[config.mk]
export PLATFORM = asap7
export DESIGN_NAME = set_assoc_cache_ctrl_flat
export DESIGN_NICKNAME = d
export VERILOG_FILES = /design/src/rtl/set_assoc_cache_ctrl_if.sv /design/src/rtl/set_assoc_cache_ctrl.sv /design/src/flat_wrapper.sv
export SDC_FILE = /design/constraint.sdc
export NUM_CORES = 1
export LEC_CHECK = 0
export BUFFER_PORTS_ARGS = -buffer_cell BUFx3_ASAP7_75t_R
export CORE_ASPECT_RATIO = 1.75
export CORE_MARGIN = 1.5
export CORE_UTILIZATION = 54
export CORNER = BC
export CTS_CLUSTER_DIAMETER = 25
export DETAILED_ROUTE_END_ITERATION = 7
export GPL_ROUTABILITY_DRIVEN = 0
export PLACE_DENSITY = 0.9
export SYNTH_ARGS = -nofsm -noshare
export SYNTH_HDL_FRONTEND = slang
export SYNTH_SLANG_ARGS = --single-unit
[constraint.sdc]
# times in ps, capacitances in fF
create_clock -name clk -period 300 [get_ports clk]
set_input_delay 15 -clock clk [delete_from_list [all_inputs] [get_ports clk]]
set_output_delay 15 -clock clk [all_outputs]
set_load 1 [all_outputs]
[src/rtl/set_assoc_cache_ctrl_if.sv]
// Bundle of CPU, tag-compare, array-strobe and memory handshake signals for
// set_assoc_cache_ctrl. master = surrounding datapath/CPU/memory side,
// slave = the controller.
interface set_assoc_cache_ctrl_if #(
  parameter int unsigned IDX_W = 3
);
  logic             cpu_req;
  logic             cpu_wr;
  logic [IDX_W-1:0] cpu_index;
  logic             hit0;
  logic             hit1;
  logic             cpu_ready;
  logic             busy;
  logic [IDX_W-1:0] set_sel;
  logic [1:0]       way_we;
  logic [1:0]       tag_we;
  logic             fill_sel;
  logic             mem_req;
  logic             mem_we;
  logic             mem_ack;
  logic [15:0]      hit_count;
  logic [15:0]      miss_count;

  modport master (
    output cpu_req, cpu_wr, cpu_index, hit0, hit1, mem_ack,
    input  cpu_ready, busy, set_sel, way_we, tag_we, fill_sel, mem_req, mem_we,
           hit_count, miss_count
  );

  modport slave (
    input  cpu_req, cpu_wr, cpu_index, hit0, hit1, mem_ack,
    output cpu_ready, busy, set_sel, way_we, tag_we, fill_sel, mem_req, mem_we,
           hit_count, miss_count
  );
endinterface

[src/rtl/set_assoc_cache_ctrl.sv]
// Sequencing controller for a 2-way set-associative cache built from D_ff_Mem
// arrays: one access at a time, single-beat refill on read miss, write-through
// on every write (no write-allocate), one LRU bit per set.
// Optional macro CACHE_STATS_EN: enables saturating 16-bit hit/miss counters;
// when undefined the counters are tied to zero.
module set_assoc_cache_ctrl #(
  parameter int unsigned SETS  = 8,
  parameter int unsigned IDX_W = 3
) (
  input  logic                    clk,
  input  logic                    reset,
  set_assoc_cache_ctrl_if.slave   bus
);

  typedef enum logic [2:0] {StIdle, StLookup, StRefill, StWthru, StDone} state_e;

  state_e           state_q, state_d;
  logic             wr_q, wr_d;
  logic [IDX_W-1:0] idx_q, idx_d;
  logic             victim_q, victim_d;
  // lru_q[s] names the least recently used way of set s
  logic [SETS-1:0]  lru_q, lru_d;
  logic             mem_req_q, mem_req_d;
  logic             mem_we_q, mem_we_d;

  logic       hit_any;
  logic       hit_way;
  logic [1:0] way_we;
  logic [1:0] tag_we;
  logic       fill_sel;
  logic       cpu_ready;
  logic       lookup_hit;
  logic       lookup_miss;

  // Both hit lines set resolves to way 0
  assign hit_any = bus.hit0 | bus.hit1;
  assign hit_way = ~bus.hit0;

  // State, latched request and registered memory handshake
  always_ff @(posedge clk) begin
    if (reset) begin
      state_q   <= StIdle;
      wr_q      <= 1'b0;
      idx_q     <= '0;
      victim_q  <= 1'b0;
      lru_q     <= '0;
      mem_req_q <= 1'b0;
      mem_we_q  <= 1'b0;
    end else begin
      state_q   <= state_d;
      wr_q      <= wr_d;
      idx_q     <= idx_d;
      victim_q  <= victim_d;
      lru_q     <= lru_d;
      mem_req_q <= mem_req_d;
      mem_we_q  <= mem_we_d;
    end
  end

  // Next-state, LRU update and combinational array strobes
  always_comb begin
    state_d     = state_q;
    wr_d        = wr_q;
    idx_d       = idx_q;
    victim_d    = victim_q;
    lru_d       = lru_q;
    way_we      = 2'b00;
    tag_we      = 2'b00;
    fill_sel    = 1'b0;
    cpu_ready   = 1'b0;
    lookup_hit  = 1'b0;
    lookup_miss = 1'b0;

    unique case (state_q)
      StIdle: begin
        if (bus.cpu_req) begin
          wr_d    = bus.cpu_wr;
          idx_d   = bus.cpu_index;
          state_d = StLookup;
        end
      end
      StLookup: begin
        if (hit_any) begin
          lookup_hit    = 1'b1;
          lru_d[idx_q]  = ~hit_way;
          if (wr_q) begin
            way_we[hit_way] = 1'b1;
            state_d         = StWthru;
          end else begin
            cpu_ready = 1'b1;
            state_d   = StIdle;
          end
        end else begin
          lookup_miss = 1'b1;
          if (wr_q) begin
            state_d = StWthru;
          end else begin
            victim_d = lru_q[idx_q];
            state_d  = StRefill;
          end
        end
      end
      StRefill: begin
        if (bus.mem_ack) begin
          way_we[victim_q] = 1'b1;
          tag_we[victim_q] = 1'b1;
          fill_sel         = 1'b1;
          lru_d[idx_q]     = ~victim_q;
          state_d          = StDone;
        end
      end
      StWthru: begin
        if (bus.mem_ack) state_d = StDone;
      end
      StDone: begin
        cpu_ready = 1'b1;
        state_d   = StIdle;
      end
      default: state_d = StIdle;
    endcase

    // Registered so mem_req/mem_we rise on entry and drop on the ack edge
    mem_req_d = (state_d == StRefill) || (state_d == StWthru);
    mem_we_d  = (state_d == StWthru);
  end

  assign bus.cpu_ready = cpu_ready;
  assign bus.busy      = (state_q != StIdle);
  assign bus.set_sel   = idx_q;
  assign bus.way_we    = way_we;
  assign bus.tag_we    = tag_we;
  assign bus.fill_sel  = fill_sel;
  assign bus.mem_req   = mem_req_q;
  assign bus.mem_we    = mem_we_q;

`ifdef CACHE_STATS_EN
  logic [15:0] hit_cnt_q, miss_cnt_q;

  // Saturating lookup statistics
  always_ff @(posedge clk) begin
    if (reset) begin
      hit_cnt_q  <= '0;
      miss_cnt_q <= '0;
    end else begin
      if (lookup_hit && (hit_cnt_q != 16'hFFFF))   hit_cnt_q  <= hit_cnt_q + 16'd1;
      if (lookup_miss && (miss_cnt_q != 16'hFFFF)) miss_cnt_q <= miss_cnt_q + 16'd1;
    end
  end

  assign bus.hit_count  = hit_cnt_q;
  assign bus.miss_count = miss_cnt_q;
`else
  logic unused_stats;
  assign unused_stats   = lookup_hit ^ lookup_miss;
  assign bus.hit_count  = 16'h0000;
  assign bus.miss_count = 16'h0000;
`endif

endmodule

[src/flat_wrapper.sv]
// flat-port wrapper written by rule: the top's interface ports become plain ports
module set_assoc_cache_ctrl_flat 
#(
  parameter int unsigned SETS  = 8,
  parameter int unsigned IDX_W = 3
)
  (clk, reset, bus_cpu_req, bus_cpu_wr, bus_cpu_index, bus_hit0, bus_hit1, bus_mem_ack, bus_cpu_ready, bus_busy, bus_set_sel, bus_way_we, bus_tag_we, bus_fill_sel, bus_mem_req, bus_mem_we, bus_hit_count, bus_miss_count);
  set_assoc_cache_ctrl_if #(.IDX_W(IDX_W)) bus_i ();
  input  logic clk;
  input  logic reset;
  input wire logic [$bits(bus_i.cpu_req)-1:0] bus_cpu_req;
  input wire logic [$bits(bus_i.cpu_wr)-1:0] bus_cpu_wr;
  input wire logic [$bits(bus_i.cpu_index)-1:0] bus_cpu_index;
  input wire logic [$bits(bus_i.hit0)-1:0] bus_hit0;
  input wire logic [$bits(bus_i.hit1)-1:0] bus_hit1;
  input wire logic [$bits(bus_i.mem_ack)-1:0] bus_mem_ack;
  output wire logic [$bits(bus_i.cpu_ready)-1:0] bus_cpu_ready;
  output wire logic [$bits(bus_i.busy)-1:0] bus_busy;
  output wire logic [$bits(bus_i.set_sel)-1:0] bus_set_sel;
  output wire logic [$bits(bus_i.way_we)-1:0] bus_way_we;
  output wire logic [$bits(bus_i.tag_we)-1:0] bus_tag_we;
  output wire logic [$bits(bus_i.fill_sel)-1:0] bus_fill_sel;
  output wire logic [$bits(bus_i.mem_req)-1:0] bus_mem_req;
  output wire logic [$bits(bus_i.mem_we)-1:0] bus_mem_we;
  output wire logic [$bits(bus_i.hit_count)-1:0] bus_hit_count;
  output wire logic [$bits(bus_i.miss_count)-1:0] bus_miss_count;
  assign bus_i.cpu_req = bus_cpu_req;
  assign bus_i.cpu_wr = bus_cpu_wr;
  assign bus_i.cpu_index = bus_cpu_index;
  assign bus_i.hit0 = bus_hit0;
  assign bus_i.hit1 = bus_hit1;
  assign bus_i.mem_ack = bus_mem_ack;
  assign bus_cpu_ready = bus_i.cpu_ready;
  assign bus_busy = bus_i.busy;
  assign bus_set_sel = bus_i.set_sel;
  assign bus_way_we = bus_i.way_we;
  assign bus_tag_we = bus_i.tag_we;
  assign bus_fill_sel = bus_i.fill_sel;
  assign bus_mem_req = bus_i.mem_req;
  assign bus_mem_we = bus_i.mem_we;
  assign bus_hit_count = bus_i.hit_count;
  assign bus_miss_count = bus_i.miss_count;
  set_assoc_cache_ctrl #(.SETS(SETS), .IDX_W(IDX_W)) u_core (.clk(clk), .reset(reset), .bus(bus_i));
endmodule
[After elaboration in Yosys (flattened, before gate mapping)]
Cells that the tools add are included.
Word-level totals
  input bits: 10
  register bits: 18
  output and inout port bits: 44
  logic and storage cells: 66
Cells by class
  bitwise operators: 5
  equality and inequality tests: 8
  multiplexer cells: 29
  $lt $le $gt $ge: 6
  reduce and logical (&&, ||, !) cells: 11
Operator list (count)
  bitwise mux 8 bit: 2
  two-way mux 8 bit: 2
  one-hot mux 8 bit (2 select lines): 1
  equality test 3 x 2 -> 1 bit, second input constant: 4
  two-way mux 2 bit: 5
  two-way mux 1 bit: 9
  two-way mux 3 bit: 3
  one-hot mux 3 bit (3 select lines): 1
  AND reduction 3 bit: 2
  less-than comparator 1 x 2 -> 1 bit, second input constant: 2
  less-than comparator 3 x 4 -> 1 bit, second input constant: 1
  NOT 1 bit: 4
  one-hot mux 2 bit (2 select lines): 1
  binary-select mux 1 bit (select 3 bit): 1
  demux 1 bit (select 3 bit): 1
  equality test 3 x 1 -> 1 bit, second input constant: 1
  equality test 3 bit, second input constant: 1
  >= comparator 3 x 1 -> 1 bit, second input constant: 1
  logical AND 1 bit: 3
  logical NOT 3 bit: 1
  nonzero test 3 bit: 1
  demux 1 bit (select 1 bit): 2
  >= comparator 1 bit, second input constant: 2
  inequality test 2 x 1 -> 1 bit, second input constant: 1
  other kinds (7): 7

[Depth between registers and ports, before layout]
Gate-level depths: netlist of run 1.
  depth in word-level cells: 8
  gate-level depth with buffers: 7
  mapped depth without buffers: 5

[Worst setup path after synthesis of run 1]
OpenSTA, ideal clock, no wires.
  path kind: reg2reg
  start: reg u_core.state_q[0]
  end: reg u_core.lru_q[1]
  setup slack: 127.3 ps
  stages on the path, launching flop included: 8
  data arrival time: 157.5 ps
  library setup time: 15.2 ps
  path buffers: 2
  period minus slack after synthesis: 172.7 ps
  required time: 284.8 ps
  path through: DFFHQNx1 -> BUFx6f -> INVx1 -> AND2x2 -> AO22x2 -> BUFx6f -> AND5x1 -> OA211x2
On the way
  cells in the longest elaborated chain, start to end: 3
  elaborated cells between the ends (all ways): 7
  those cells by class: eq/ne: 4; mux: 1; reduce/logical: 2
RTL lines
  start, declared: line set_assoc_cache_ctrl.sv:17  | state_e state_q, state_d;
  start signal, assigned: line set_assoc_cache_ctrl.sv:42  | state_q <= StIdle;
  start signal, assigned: line set_assoc_cache_ctrl.sv:50  | state_q <= state_d;
  equality test 3 x 1 -> 1 bit / equality test 3 x 2 -> 1 bit (equally long branches): line set_assoc_cache_ctrl.sv:74  | unique case (state_q)
  inequality test 2 x 1 -> 1 bit (no line) (tied with other cells)
  AND reduction 3 bit (no line)
  end signal, assigned: line set_assoc_cache_ctrl.sv:54  | lru_q <= lru_d;
  end, declared: line set_assoc_cache_ctrl.sv:22  | logic [SETS-1:0] lru_q, lru_d;
Parallel ways exist; a longest one is shown, timed or not.
A chain may end at the register's enable or synchronous reset.

[Final worst setup path of run 1]
  start: reg u_core.state_q[0]
  end: out bus_way_we[1]
On the way
  cells in the longest elaborated chain, start to end: 2
  elaborated cells between the ends (all ways): 3
  those cells by class: eq/ne: 2; mux: 1
RTL lines
  equality test 3 x 2 -> 1 bit / equality test 3 x 1 -> 1 bit (equally long branches): line set_assoc_cache_ctrl.sv:74
  one-hot mux 2 bit (2 select lines) (*): line set_assoc_cache_ctrl.sv:74
  end, declared: line flat_wrapper.sv:20  | output wire logic [$bits(bus_i.way_we)-1:0] bus_way_we;
Every way passes the cells marked *; elsewhere a longest branch is shown, timed or not.

==> summary.md, run 1 <==
| Metric | Value |
|---|---|
| Result of the run | `completed` |
| PwrDens | `10800 nW/µm²` |
| Setup WS pre-CTS | `115 ps` |
| Clock Sinks | `17` |
| CTS HTree Levels | `1` |
| Max-Slew Margin vs Limit | `between 70% and 80%` |
| RSZ-0062 raised after global routing | `false` |
| Primary FF master, synth | `DFFHQNx1` |
| Async S/R FF share, synth | `0%` |
| Clk slew on worst S/H paths | `23 ps` |
| CP arrival | `approximately 190 ps` |
| Hold Startpoint | `bus_mem_ack` |
| Antenna-violating nets left | `0` |
| R2R Path End | `u_core.lru_q[0]` |
| Die height | `10.6 µm` |
| Initial drt markers | `52` |
| Total power | `0.217 mW` |
| # setup viols final | `0` |
| Grt total ovfl | `0` |
| Min Hold Slack | `between 5 and 6 ps` |
| # port buffers | `21` |
| FP Rows | `27` |
| Worst-case clock buffer depth | `2` |
| Share of post-route cells with drive strength above 1 | `about a third` |
| Count leader, synth | `BUFx2` |
| Most common library cells after synthesis | `BUFx2 (38), INVx1 (20), DFFHQNx1 (17), OA211x2 (13), AND3x1 (12)` |
| First-pass GRT wire length | `590 µm` |
| Worst reg-to-reg path cell count | `5` |
| CTS tree | `built` |
| Synth area leaders | `DFFHQNx1 (28%), BUFx2 (15%), OA211x2 (8.5%), AND3x1 (5.9%), INVx1 (4.9%)` |
| CP peak stage delay | `61 ps` |
| Largest net degree at the start of global routing | `19` |
| Area share of fa/ha/maj cells after synthesis | `0%` |
| Tightest Pin Transition | `74.1 ps` |
| Post-Syn Area | `about 18 µm²` |
| Reg-to-Reg Start | `u_core.state_q[0]` |
| Routed WL per cell | `1.62 µm` |
| Layout net count | `195` |
| Synth warn | `1` |
| Final wirelength | `385 µm` |
| Final WS setup | `98.5 ps` |
| Hold Path Sink | `u_core.state_q[2]` |
| Slew Limit Fails | `0` |
| Worst IR Drop VDD | `4240 µV` |
| Top Ports | `54` |
| Area delta synth->final | `12.5%` |
| Number of diodes | `0` |
| Vias per inst | `5.76` |
| Cells after Synth | `165` |
| Fin crit share | `67.2%` |
| Max-Cap Viols | `0` |
| Fin util | `64.0%` |
| XOR/XNOR Fraction of Synth Area | `0%` |
| Core Area | `31.5 µm²` |
| CTS Buf Count | `3` |
| Worst setup SP type | `register` |
| Die X | `7.35 µm` |
| Flop2flop setup slack | `around 110 ps` |
| Cell taking the most area after synthesis | `DFFHQNx1` |
| Crit-path cells | `AND2x4, AND3x1, AND2x2, OR2x2, BUFx3` |
| WS Path Type | `reg2out` |
| Maximum clock frequency | `4960 MHz` |
| Compound-Gate Fraction of Synth Area | `a little under a fifth` |
| Setup repair bufs after CTS | `0` |
| CP delay by family, top | `simple AND/OR/NAND/NOR gates` |
| Minimum clock period | `202 ps` |
| Cells on Worst Hold Path | `3` |
| Fin. Hold Viols | `0` |
| Slowest CP cell | `DFFHQNx1` |
| Netlist cell types | `30` |
| Hold Crit Class | `in2reg` |
| WP buf/inv | `1` |
| Yosys top cell area share | `27.7%` |
| FF+latch count, synth | `17` |
| Residual DRC count | `0` |
| LEAKAGE | `12.0 nW` |
| Total number of vias | `around 1400` |
| TNS Setup | `0 ps` |
| Simple-gate portion of the synthesized area | `between 20% and 30%` |
| Avg Cell Area, Syn | `0.109 µm²` |
| Starting density of the core | `56.9%` |
| Crit Path Max Fanout | `8` |
| DP HPWL | `315 µm` |
| Sequential-to-total area share from yosys stat | `27.7%` |
| CTS root buffer | `BUFx2` |
| Vias in the first global route | `1339` |
| Largest family of logic cells by synthesized area | `simple AND/OR/NAND/NOR gates` |
| Skew final | `roughly 2.4 ps` |
| Die ar. | `78.0 µm²` |
| Drt pass-1 iters | `4` |
| Worst-Skew Late Latency | `34 ps` |
| WP data required | `285 ps` |
| CP Capture Type | `output port` |
| GRT Total Usage | `under 10%` |
[worst register-to-register path, stage delays in order (launching register included)]
cell	delay, ps
DFFHQNx1	59
INVx1	20
AND2x2	20
AO22x2	26
AND5x1	33
OA211x2	20
[cell type report]
type / instances / area (µm²)
clock buffers: 4 / 0.452
fillers: 189 / 11.3
inverters: 22 / 1.04
multi-input cells: 83 / 8.51
flip-flops and latches: 17 / 4.96
well taps: 54 / 1.57
tie cells: 32 / 1.40
repair buffers: 26 / 2.22
[placed cells by master, fill, tap and decap left out, types with 4 or more instances in the layout]
cell       n
BUFx3     22
AND4x2     4
AND3x1    12
TIELOx1   32
AO21x1     8
OA211x2   13
INVx1     20
NAND2x1    7
OR3x1      5
BUFx2      7
OR4x1      4
AND2x2     6
DFFHQNx1  17
[worst max-delay path by stage]
stage	end	depth (start not counted)	start	slack (ps)
after floorplan	u_core.lru_q[1]	7	u_core.state_q[0]	127
after global placement	u_core.lru_q[7]	5	u_core.state_q[0]	118
after detailed placement	u_core.lru_q[1]	5	u_core.state_q[0]	115
after CTS	bus_way_we[1]	5	u_core.state_q[0]	98
after global routing	bus_way_we[1]	5	u_core.state_q[0]	90
final	bus_way_we[1]	5	u_core.state_q[0]	98
[stage by stage]
stage	instances	cell area [µm²]
global placement	230	19.4
finish	238	20.1
CTS	238	20.1
floorplan	196	19.3
global route	238	20.1
detailed placement	230	19.4
[power breakdown]
part	internal [mW]	leakage (nW)	total (mW)	switching, mW
Combinational	0.0251	8.90	0.0527	0.0276
Sequential	0.0907	2.78	0.0992	0.00846
Clock	0.0360	0.359	0.0648	0.0288
[flip-flops by register name (all words and copies together) (netlist names)]
signal and flops:
u_core.lru_q 8, u_core.bus.set_sel 3, u_core.state_q 2, u_core.bus.mem_req 1
u_core.bus.mem_we 1, u_core.victim_q 1, u_core.wr_q 1
[cells by family (layout without fill, tap and decap cells)]
| group | count (synthesis) | in the layout |
|---|---|---|
| buffers and inverters | 64 | 52 |
| AO/OA/AOI/OAI | 30 | 30 |
| flip-flops | 17 | 17 |
| AND/OR/NAND/NOR | 53 | 53 |
| other | 1 | 32 |
[timing repair]
item / CTS / global route
hold endpoints to repair: 4 / 0
gates resized for setup: 0 / 0
hold buffers: 4 / 0
[routing by layer]
layer  wire length [µm]  vias to the layer above  GRT usage (%)
M1                    -                      541              -
M2                  115                      686           9.95
M3                  194                      116           13.0
M4                   48                       27           2.61
M5                   26                        0           3.29
M6                    0                        0              0
M7                    0                        -              0
Note: power is estimated with default switching activity, not from simulation.
==> run 2: changes to the inputs <==
- ABC_AREA: not set -> 1
- CORE_UTILIZATION: 54 -> 47
- PLACE_DENSITY: 0.9 -> 0.81
- clock period: 300 -> 180 ps (I/O delays scaled with it)
==> run 2 against run 1 <==
Net effect:
- the run now ends with negative setup slack unresolved
- final area rose by 29%
- cell count rose by 26%
- via count rose by 8.4%
- clock skew down 0.39 ps
- synthesized area increased by 16%
- first-iteration DRC count is 29% lower
- total power grew 64%
- largest cell class unchanged
==> summary.md, run 2 <==
| Metric | Value |
|---|---|
| Result of the run | `finished with violations` |
| Psw | `0.127 mW (+96%)` |
| TNS Setup | `-25.0 ps (-25.0 ps)` |
| Share of post-route cells with drive strength above 1 | `34.3% (+0.083 points)` |
| Worst-Skew Late Latency | `33 ps (about the same)` |
| Non-Filler Instances | `300 (+26%)` |
| Worst-case clock buffer depth | `2 (unchanged)` |
| Most common library cells after synthesis | `BUFx2 (35), NOR2x1 (25), OAI21x1 (25), INVx1 (24)` |
| CTS HTree Levels | `1 (unchanged)` |
| Avg Cell Area, Syn | `0.110 µm² (+1.6%)` |
| Async S/R FF share, synth | `0% (unchanged)` |
| Synth warn | `1 (unchanged)` |
| Sequential-to-total area share from yosys stat | `23.9% (-3.8 points)` |
| Max-Slew Margin vs Limit | `75.6% (-1.2 points)` |
| CTS tree | `built` |
| Vias in the first global route | `1504 (+12%)` |
| Max-Cap Viols | `0 (unchanged)` |
| Number of diodes | `0 (unchanged)` |
| RSZ-0062 raised after global routing | `true` |
| Minimum clock period | `about 190 ps` |
| Die ar. | `94.5 µm² (+21%)` |
| CTS root buffer | `BUFx2` |
| FF+latch count, synth | `17 (unchanged)` |
| Slowest CP cell | `DFFHQNx2` |
| Internal Power | `0.229 mW (+51%)` |
| CP Capture Type | `output port` |
| Fill count | `234 (+24%)` |
| Die height | `11.8 µm (+11%)` |
| GRT Total Usage | `5.32% (-0.66 points)` |
| Clk slew on worst S/H paths | `21 ps (-2 ps)` |
| Cells after Synth | `188 (+14%)` |
| Total number of vias | `1485 (+8.4%)` |
| Drt pass-1 iters | `2 (-2)` |
| # setup viols final | `3 (+3)` |
| Dpl cells | `276 (+20%)` |
| Crit Path Max Fanout | `4 (-4)` |
| Max FFs per register | `8 (unchanged)` |
| M4 routed WL | `38 µm (-21%)` |
| FP Rows | `32 (+19%)` |
| LEAKAGE | `15.0 nW (+25%)` |
| # port buffers | `21 (unchanged)` |
| Top Ports | `54 (unchanged)` |
| Slew Limit Fails | `0 (unchanged)` |
| Yosys top cell area share | `23.9% (-3.8 points)` |
| First-pass GRT wire length | `654 µm (+11%)` |
| Largest net degree at the start of global routing | `12 (-7)` |
| CP arrival | `181 ps (-6 ps)` |
| Grt total ovfl | `0 (unchanged)` |
| Top reg by flops | `u_core.lru_q` |
| Worst setup SP type | `register` |
| Primary FF master, synth | `DFFHQNx1` |
| Reg power frac | `45.3% (-0.5 points)` |
| Starting density of the core | `48.3% (-8.6 points)` |
| Sw frac | `35.8% (+5.8 points)` |
| WS Path Type | `reg2out` |
| Commonest non-fill, non-tap cells in the layout | `BUFx3 (38), TIELOx1 (32), OAI21x1 (25)` |
| CTS Buf Count | `3 (unchanged)` |
| Netlist cell types | `23 (-23%)` |
| Initial drt markers | `37 (-29%)` |
| Clock Sinks | `17 (unchanged)` |
| Placed inst area | `24.0 µm² (+23%)` |
| Setup WS pre-CTS | `11.7 ps (-103 ps)` |
| Failing checks | `negative setup slack` |
| Crit-path cells | `INVx4, NOR2x2, BUFx6f, NAND3x2, NOR2x2, AO21x1, BUFx3` |
| Synth area leaders | `DFFHQNx1 (24%), OAI21x1 (14%), BUFx2 (12%), NOR2x1 (11%), AOI21x1 (9.6%)` |
| Residual DRC count | `0 (unchanged)` |
| WP buf/inv | `3 (+2)` |
| Finished layout cell area | `26.0 µm² (+29%)` |
| Maximum clock frequency | `5260 MHz` |
| Fin crit share | `106%` |
| Final wirelength | `401 µm (+4.2%)` |
| WP data required | `171 ps (-114 ps)` |
| M2 WL | `125 µm (+8.7%)` |
| Most common library cell in the layout ignoring fill and taps | `BUFx3` |
| Worst path depth | `7 (+2)` |
| Fin. Hold Viols | `0 (unchanged)` |
| Routed WL per cell | `1.34 µm (-17%)` |
| Worst reg-to-reg path cell count | `4 (-1)` |
| Count leader, synth | `BUFx2` |
| Clock share of power | `21.1% (-8.8 points)` |
| Gate power share | `33.6% (+9.3 points)` |
| Cell taking the most area after synthesis | `DFFHQNx1` |
| Vias per inst | `4.95 (-14%)` |
| Skew final | `2.04 ps (-0.394 ps)` |
| PwrDens | `13700 nW/µm² (+27%)` |
| CP peak stage delay | `55 ps (-6 ps)` |
| Worst IR Drop VDD | `5740 µV (+36%)` |
| Area delta synth->final | `25.5%` |
| Layout net count | `247 (+27%)` |
| Core Area | `42.9 µm² (+36%)` |
| DP HPWL | `325 µm (+3.1%)` |
| Cells on Worst Hold Path | `4 (+1)` |
| Tightest Pin Transition | `78.0 ps (+3.92 ps)` |
| CP delay by family, top | `flip-flops` |
| DR WL M3 | `210 µm (+8.2%)` |
| Die X | `8.02 µm (+9.1%)` |
| Hold Crit Class | `in2reg` |
| Post-Syn Area | `20.7 µm² (+16%)` |
| Worst path most repeated cell | `NOR2x2` |
| Antenna-violating nets left | `0 (unchanged)` |
| Final WS setup | `-9.95 ps (-108 ps)` |
==> run 2: cell count changes in the layout (fill, tap and decap cells not counted), sizes merged, moves of 13 or more <==
cell   delta
NOR2     +34
BUF      +25
OAI21    +24
AOI21    +16
OA211    -13
==> run 2: cell type report <==
type	instances	area [µm²]	area share (%)
Multi-Input combinational cell	104	11.7	45.0
Sequential cell	17	4.99	19.2
Timing Repair Buffer	51	4.42	17.0
Tap cell	64	1.87	7.18
Tie cell	32	1.40	5.38
Inverter	28	1.33	5.10
Clock buffer	4	0.292	1.12
==> run 2: worst min-delay path, stage by stage <==
cell and delay, ps:
BUFx2 10, BUFx3 12, AOI21x1 5, OA21x2 11
==> run 2: cells by family (layout without fill, tap and decap cells) <==
family | after synthesis | count (layout) | share of synthesized area [%]
buf+inv | 66 | 83 | 19.9
simple gates | 57 | 57 | 29.7
compound gates | 47 | 47 | 26.2
flops | 17 | 17 | 23.9
other cells | 1 | 32 | 0.211
==> run 2: power groups by stage <==
stage / clock network [mW] / registers [mW] / logic (mW)
floorplan: 0 / 0.162 / 0.0993
global placement: 0 / 0.166 / 0.109
global route: 0.0801 / 0.162 / 0.126
detailed placement: 0 / 0.166 / 0.110
finish: 0.0750 / 0.161 / 0.120
CTS: 0.0763 / 0.161 / 0.118
==> run 2: per-stage QoR <==
step	total power, mW	utilization [%]	hold WS (ps)
2_1_floorplan	0.261	-	9.01
3_3_place_gp	0.276	55.8	19.7
3_5_place_dp	0.276	55.8	20.2
4_1_cts	0.356	59.7	0.700
5_1_grt	0.368	60.6	1.39
6_report	0.356	60.6	1.25
==> run 2: layer usage <==
metal  vias up  track usage (%)  share of wire (%)
M7           -                0                  0
M6           0                0                  0
M5           0             2.90                7.0
M4          24             1.95                9.5
M3          71             12.0                 52
M2         769             8.82                 31
M1         621                -                  -
==> run 2: worst paths after layout <==
path | from | endpoint | slack [ps]
min reg2reg | u_core.bus.set_sel[2] | u_core.bus.set_sel[2] | 42
min | reset | u_core.bus.set_sel[0] | 1
max | u_core.state_q[2] | bus_way_we[0] | -10
max reg2reg | u_core.state_q[0] | u_core.lru_q[3] | 9
==> run 2: what timing repair did <==
item | 4_1_cts | 5_1_grt
pin swaps | 1 | 2
resized for setup | 5 | 0
endpoints found under the hold margin | 8 | 0
setup endpoints to repair | 5 | 6
setup buffers | 5 | 4
hold buffers | 11 | 0
==> run 3: changes to the inputs <==
- CORE_MARGIN: 1.5 -> not set
- CORE_UTILIZATION: 47 -> 52
- GPL_ROUTABILITY_DRIVEN: 0 -> 1
- PLACE_DENSITY: 0.81 -> 0.85
- clock period: 180 -> 188 ps (I/O delays scaled with it)
==> run 3 against run 2 <==
Net effect:
- the run now ends clean
- global-route usage up 1.9 points
- sequential power down 4%
- core utilization up 7.9 points
- sequential cell count unchanged
- register-to-register slack better by 3 ps
- final area up 0.28%
- critical endpoint is now bus_way_we[1]
- highest routed layer unchanged
- largest cell class unchanged
- worst setup slack better by 12 ps
- critical path type unchanged
==> summary.md, run 3 (synthesis results as in run 2) <==
| Metric | Value |
|---|---|
| Non-Filler Instances | `298 (-0.67%)` |
| Worst setup SP type | `register` |
| Worst IR Drop VDD | `5190 µV (-9.6%)` |
| Clock Sinks | `17 (unchanged)` |
| Most common library cell in the layout ignoring fill and taps | `BUFx3` |
| TNS Setup | `0 ps (+25.0 ps)` |
| # port buffers | `21 (unchanged)` |
| WP data required | `179 ps (+8 ps)` |
| PwrDens | `14200 nW/µm² (+3.7%)` |
| Setup WS pre-CTS | `16.4 ps (+4.64 ps)` |
| Largest net degree at the start of global routing | `11 (-1)` |
| Drt pass-1 iters | `2 (unchanged)` |
| Top reg by flops | `u_core.lru_q` |
| Maximum clock frequency | `5380 MHz` |
| Vias in the first global route | `1506 (+0.13%)` |
| Residual DRC count | `0 (unchanged)` |
| Final wirelength | `402 µm (+0.25%)` |
| CP Capture Type | `output port` |
| DP HPWL | `296 µm (-8.9%)` |
| Share of post-route cells with drive strength above 1 | `34.0% (-0.29 points)` |
| Die height | `10.3 µm (-12%)` |
| Total power | `0.370 mW (+4.0%)` |
| CTS root buffer | `BUFx2` |
| Placed inst area | `23.4 µm² (-2.2%)` |
| Fill count | `218 (-6.8%)` |
| Core Area | `38.1 µm² (-11%)` |
| Slew Limit Fails | `0 (unchanged)` |
| Skew final | `2.33 ps (+0.286 ps)` |
| Number of diodes | `0 (unchanged)` |
| Worst-case clock buffer depth | `2 (unchanged)` |
| Max FFs per register | `8 (unchanged)` |
| Initial drt markers | `25 (-32%)` |
| LEAKAGE | `15.3 nW (+2.1%)` |
| Clk slew on worst S/H paths | `23 ps (+2 ps)` |
| Commonest non-fill, non-tap cells in the layout | `BUFx3 (40), TIELOx1 (32), NOR2x1 (25), OAI21x1 (25), INVx1 (23)` |
| Fin crit share | `98.8%` |
| Vias per inst | `5.12 (+3.5%)` |
| Area delta synth->final | `25.8%` |
| GRT Total Usage | `7.19% (+1.9 points)` |
| CTS tree | `built` |
| Fin. Hold Viols | `0 (unchanged)` |
| Hold Startpoint | `reset` |
| Tightest Pin Transition | `76.9 ps (-1.15 ps)` |
| Antenna-violating nets left | `0 (unchanged)` |
| Reg-to-Reg Start | `u_core.state_q[2]` |
| Top Ports | `54 (unchanged)` |
| Result of the run | `completed` |
| Minimum clock period | `about 190 ps` |
| CP arrival | `176 ps (-5 ps)` |
| CTS Buf Count | `3 (unchanged)` |
| Layout net count | `249 (+0.81%)` |
| Max-Slew Margin vs Limit | `76.0% (+0.36 points)` |
| Hold Crit Class | `in2reg` |
| Max-Cap Viols | `0 (unchanged)` |
| Routed WL per cell | `1.35 µm (+0.92%)` |
| Die X | `6.77 µm (-16%)` |
| Final WS setup | `2.24 ps (+12.2 ps)` |
| Dpl cells | `268 (-2.9%)` |
| First-pass GRT wire length | `636 µm (-2.8%)` |
| Crit Path Max Fanout | `4 (unchanged)` |
| RSZ-0062 raised after global routing | `true` |
| CTS HTree Levels | `1 (unchanged)` |
| Die ar. | `70.1 µm² (-26%)` |
| Worst-Skew Late Latency | `34 ps (about the same)` |
| WS Path Type | `reg2out` |
| RD Place Congestion | `0.489` |
| Finished layout cell area | `26.1 µm² (+0.28%)` |
| # setup viols final | `0 (-3)` |
| Total number of vias | `1527 (+2.8%)` |
| Starting density of the core | `54.4% (+6.2 points)` |
| Critical Path Source | `u_core.state_q[2]` |
| Grt total ovfl | `0 (unchanged)` |
| FP Rows | `30 (-6.3%)` |
[run 3: where the power goes]
group | switching [mW] | internal [mW] | total (mW) | leakage [nW]
clock network | 0.0464 | 0.0575 | 0.104 | 0.359
registers | 0.00934 | 0.145 | 0.154 | 2.82
logic | 0.0691 | 0.0431 | 0.112 | 12.1
[run 3: routing by layer]
layer / GRT usage, % / wire (µm)
M2: 12.3 / 112
M3: 15.4 / 219
M4: 3.27 / 47
M5: 3.83 / 22
M6: 0 / 0
M7: 0 / 0
[run 3: timing repair]
item / in CTS / in global routing
endpoints found under the hold margin: 8 / 1
hold buffers: 11 / 1
gates cloned: 0 / 0
setup endpoints to repair: 2 / 4
resized for setup: 3 / 0
setup buffers: 6 / 8
pin swaps: 1 / 2
[run 3: path summary, 6_finish.rpt]
kind                                 to  slack (ps)  depth (start not counted)
hold reg to reg         u_core.lru_q[7]          49                          3
setup reg to reg        u_core.lru_q[1]          12                          9
setup / recovery          bus_way_we[1]           2                          7
hold / removal    u_core.bus.set_sel[0]         0.7                          4
[run 3: final cells by class]
cell class                      count  area (µm²)  area share (%)
Multi-Input combinational cell    104        11.6            44.7
Timing Repair Buffer               53        4.52            17.3
Inverter                           28        1.33            5.09
Tie cell                           32        1.40            5.37
Sequential cell                    17        4.97            19.1
Tap cell                           60        1.75            6.71
Clock buffer                        4       0.452            1.73
[run 3: through the flow]
step                      hold WS, ps  util, %
after floorplan                  9.41        -
after global placement           19.8     61.6
after detailed placement         20.1     61.6
after CTS                      0.0801     66.5
after global routing             1.04     68.5
final                           0.662     68.5
[run 3: critical path, cell delays in order (launching register included)]
cell,delay (ps)
DFFHQNx1,41
BUFx3,18
INVx4,7
NOR2x2,13
NAND3x2,21
NOR2x2,10
AO21x1,17
BUFx3,13
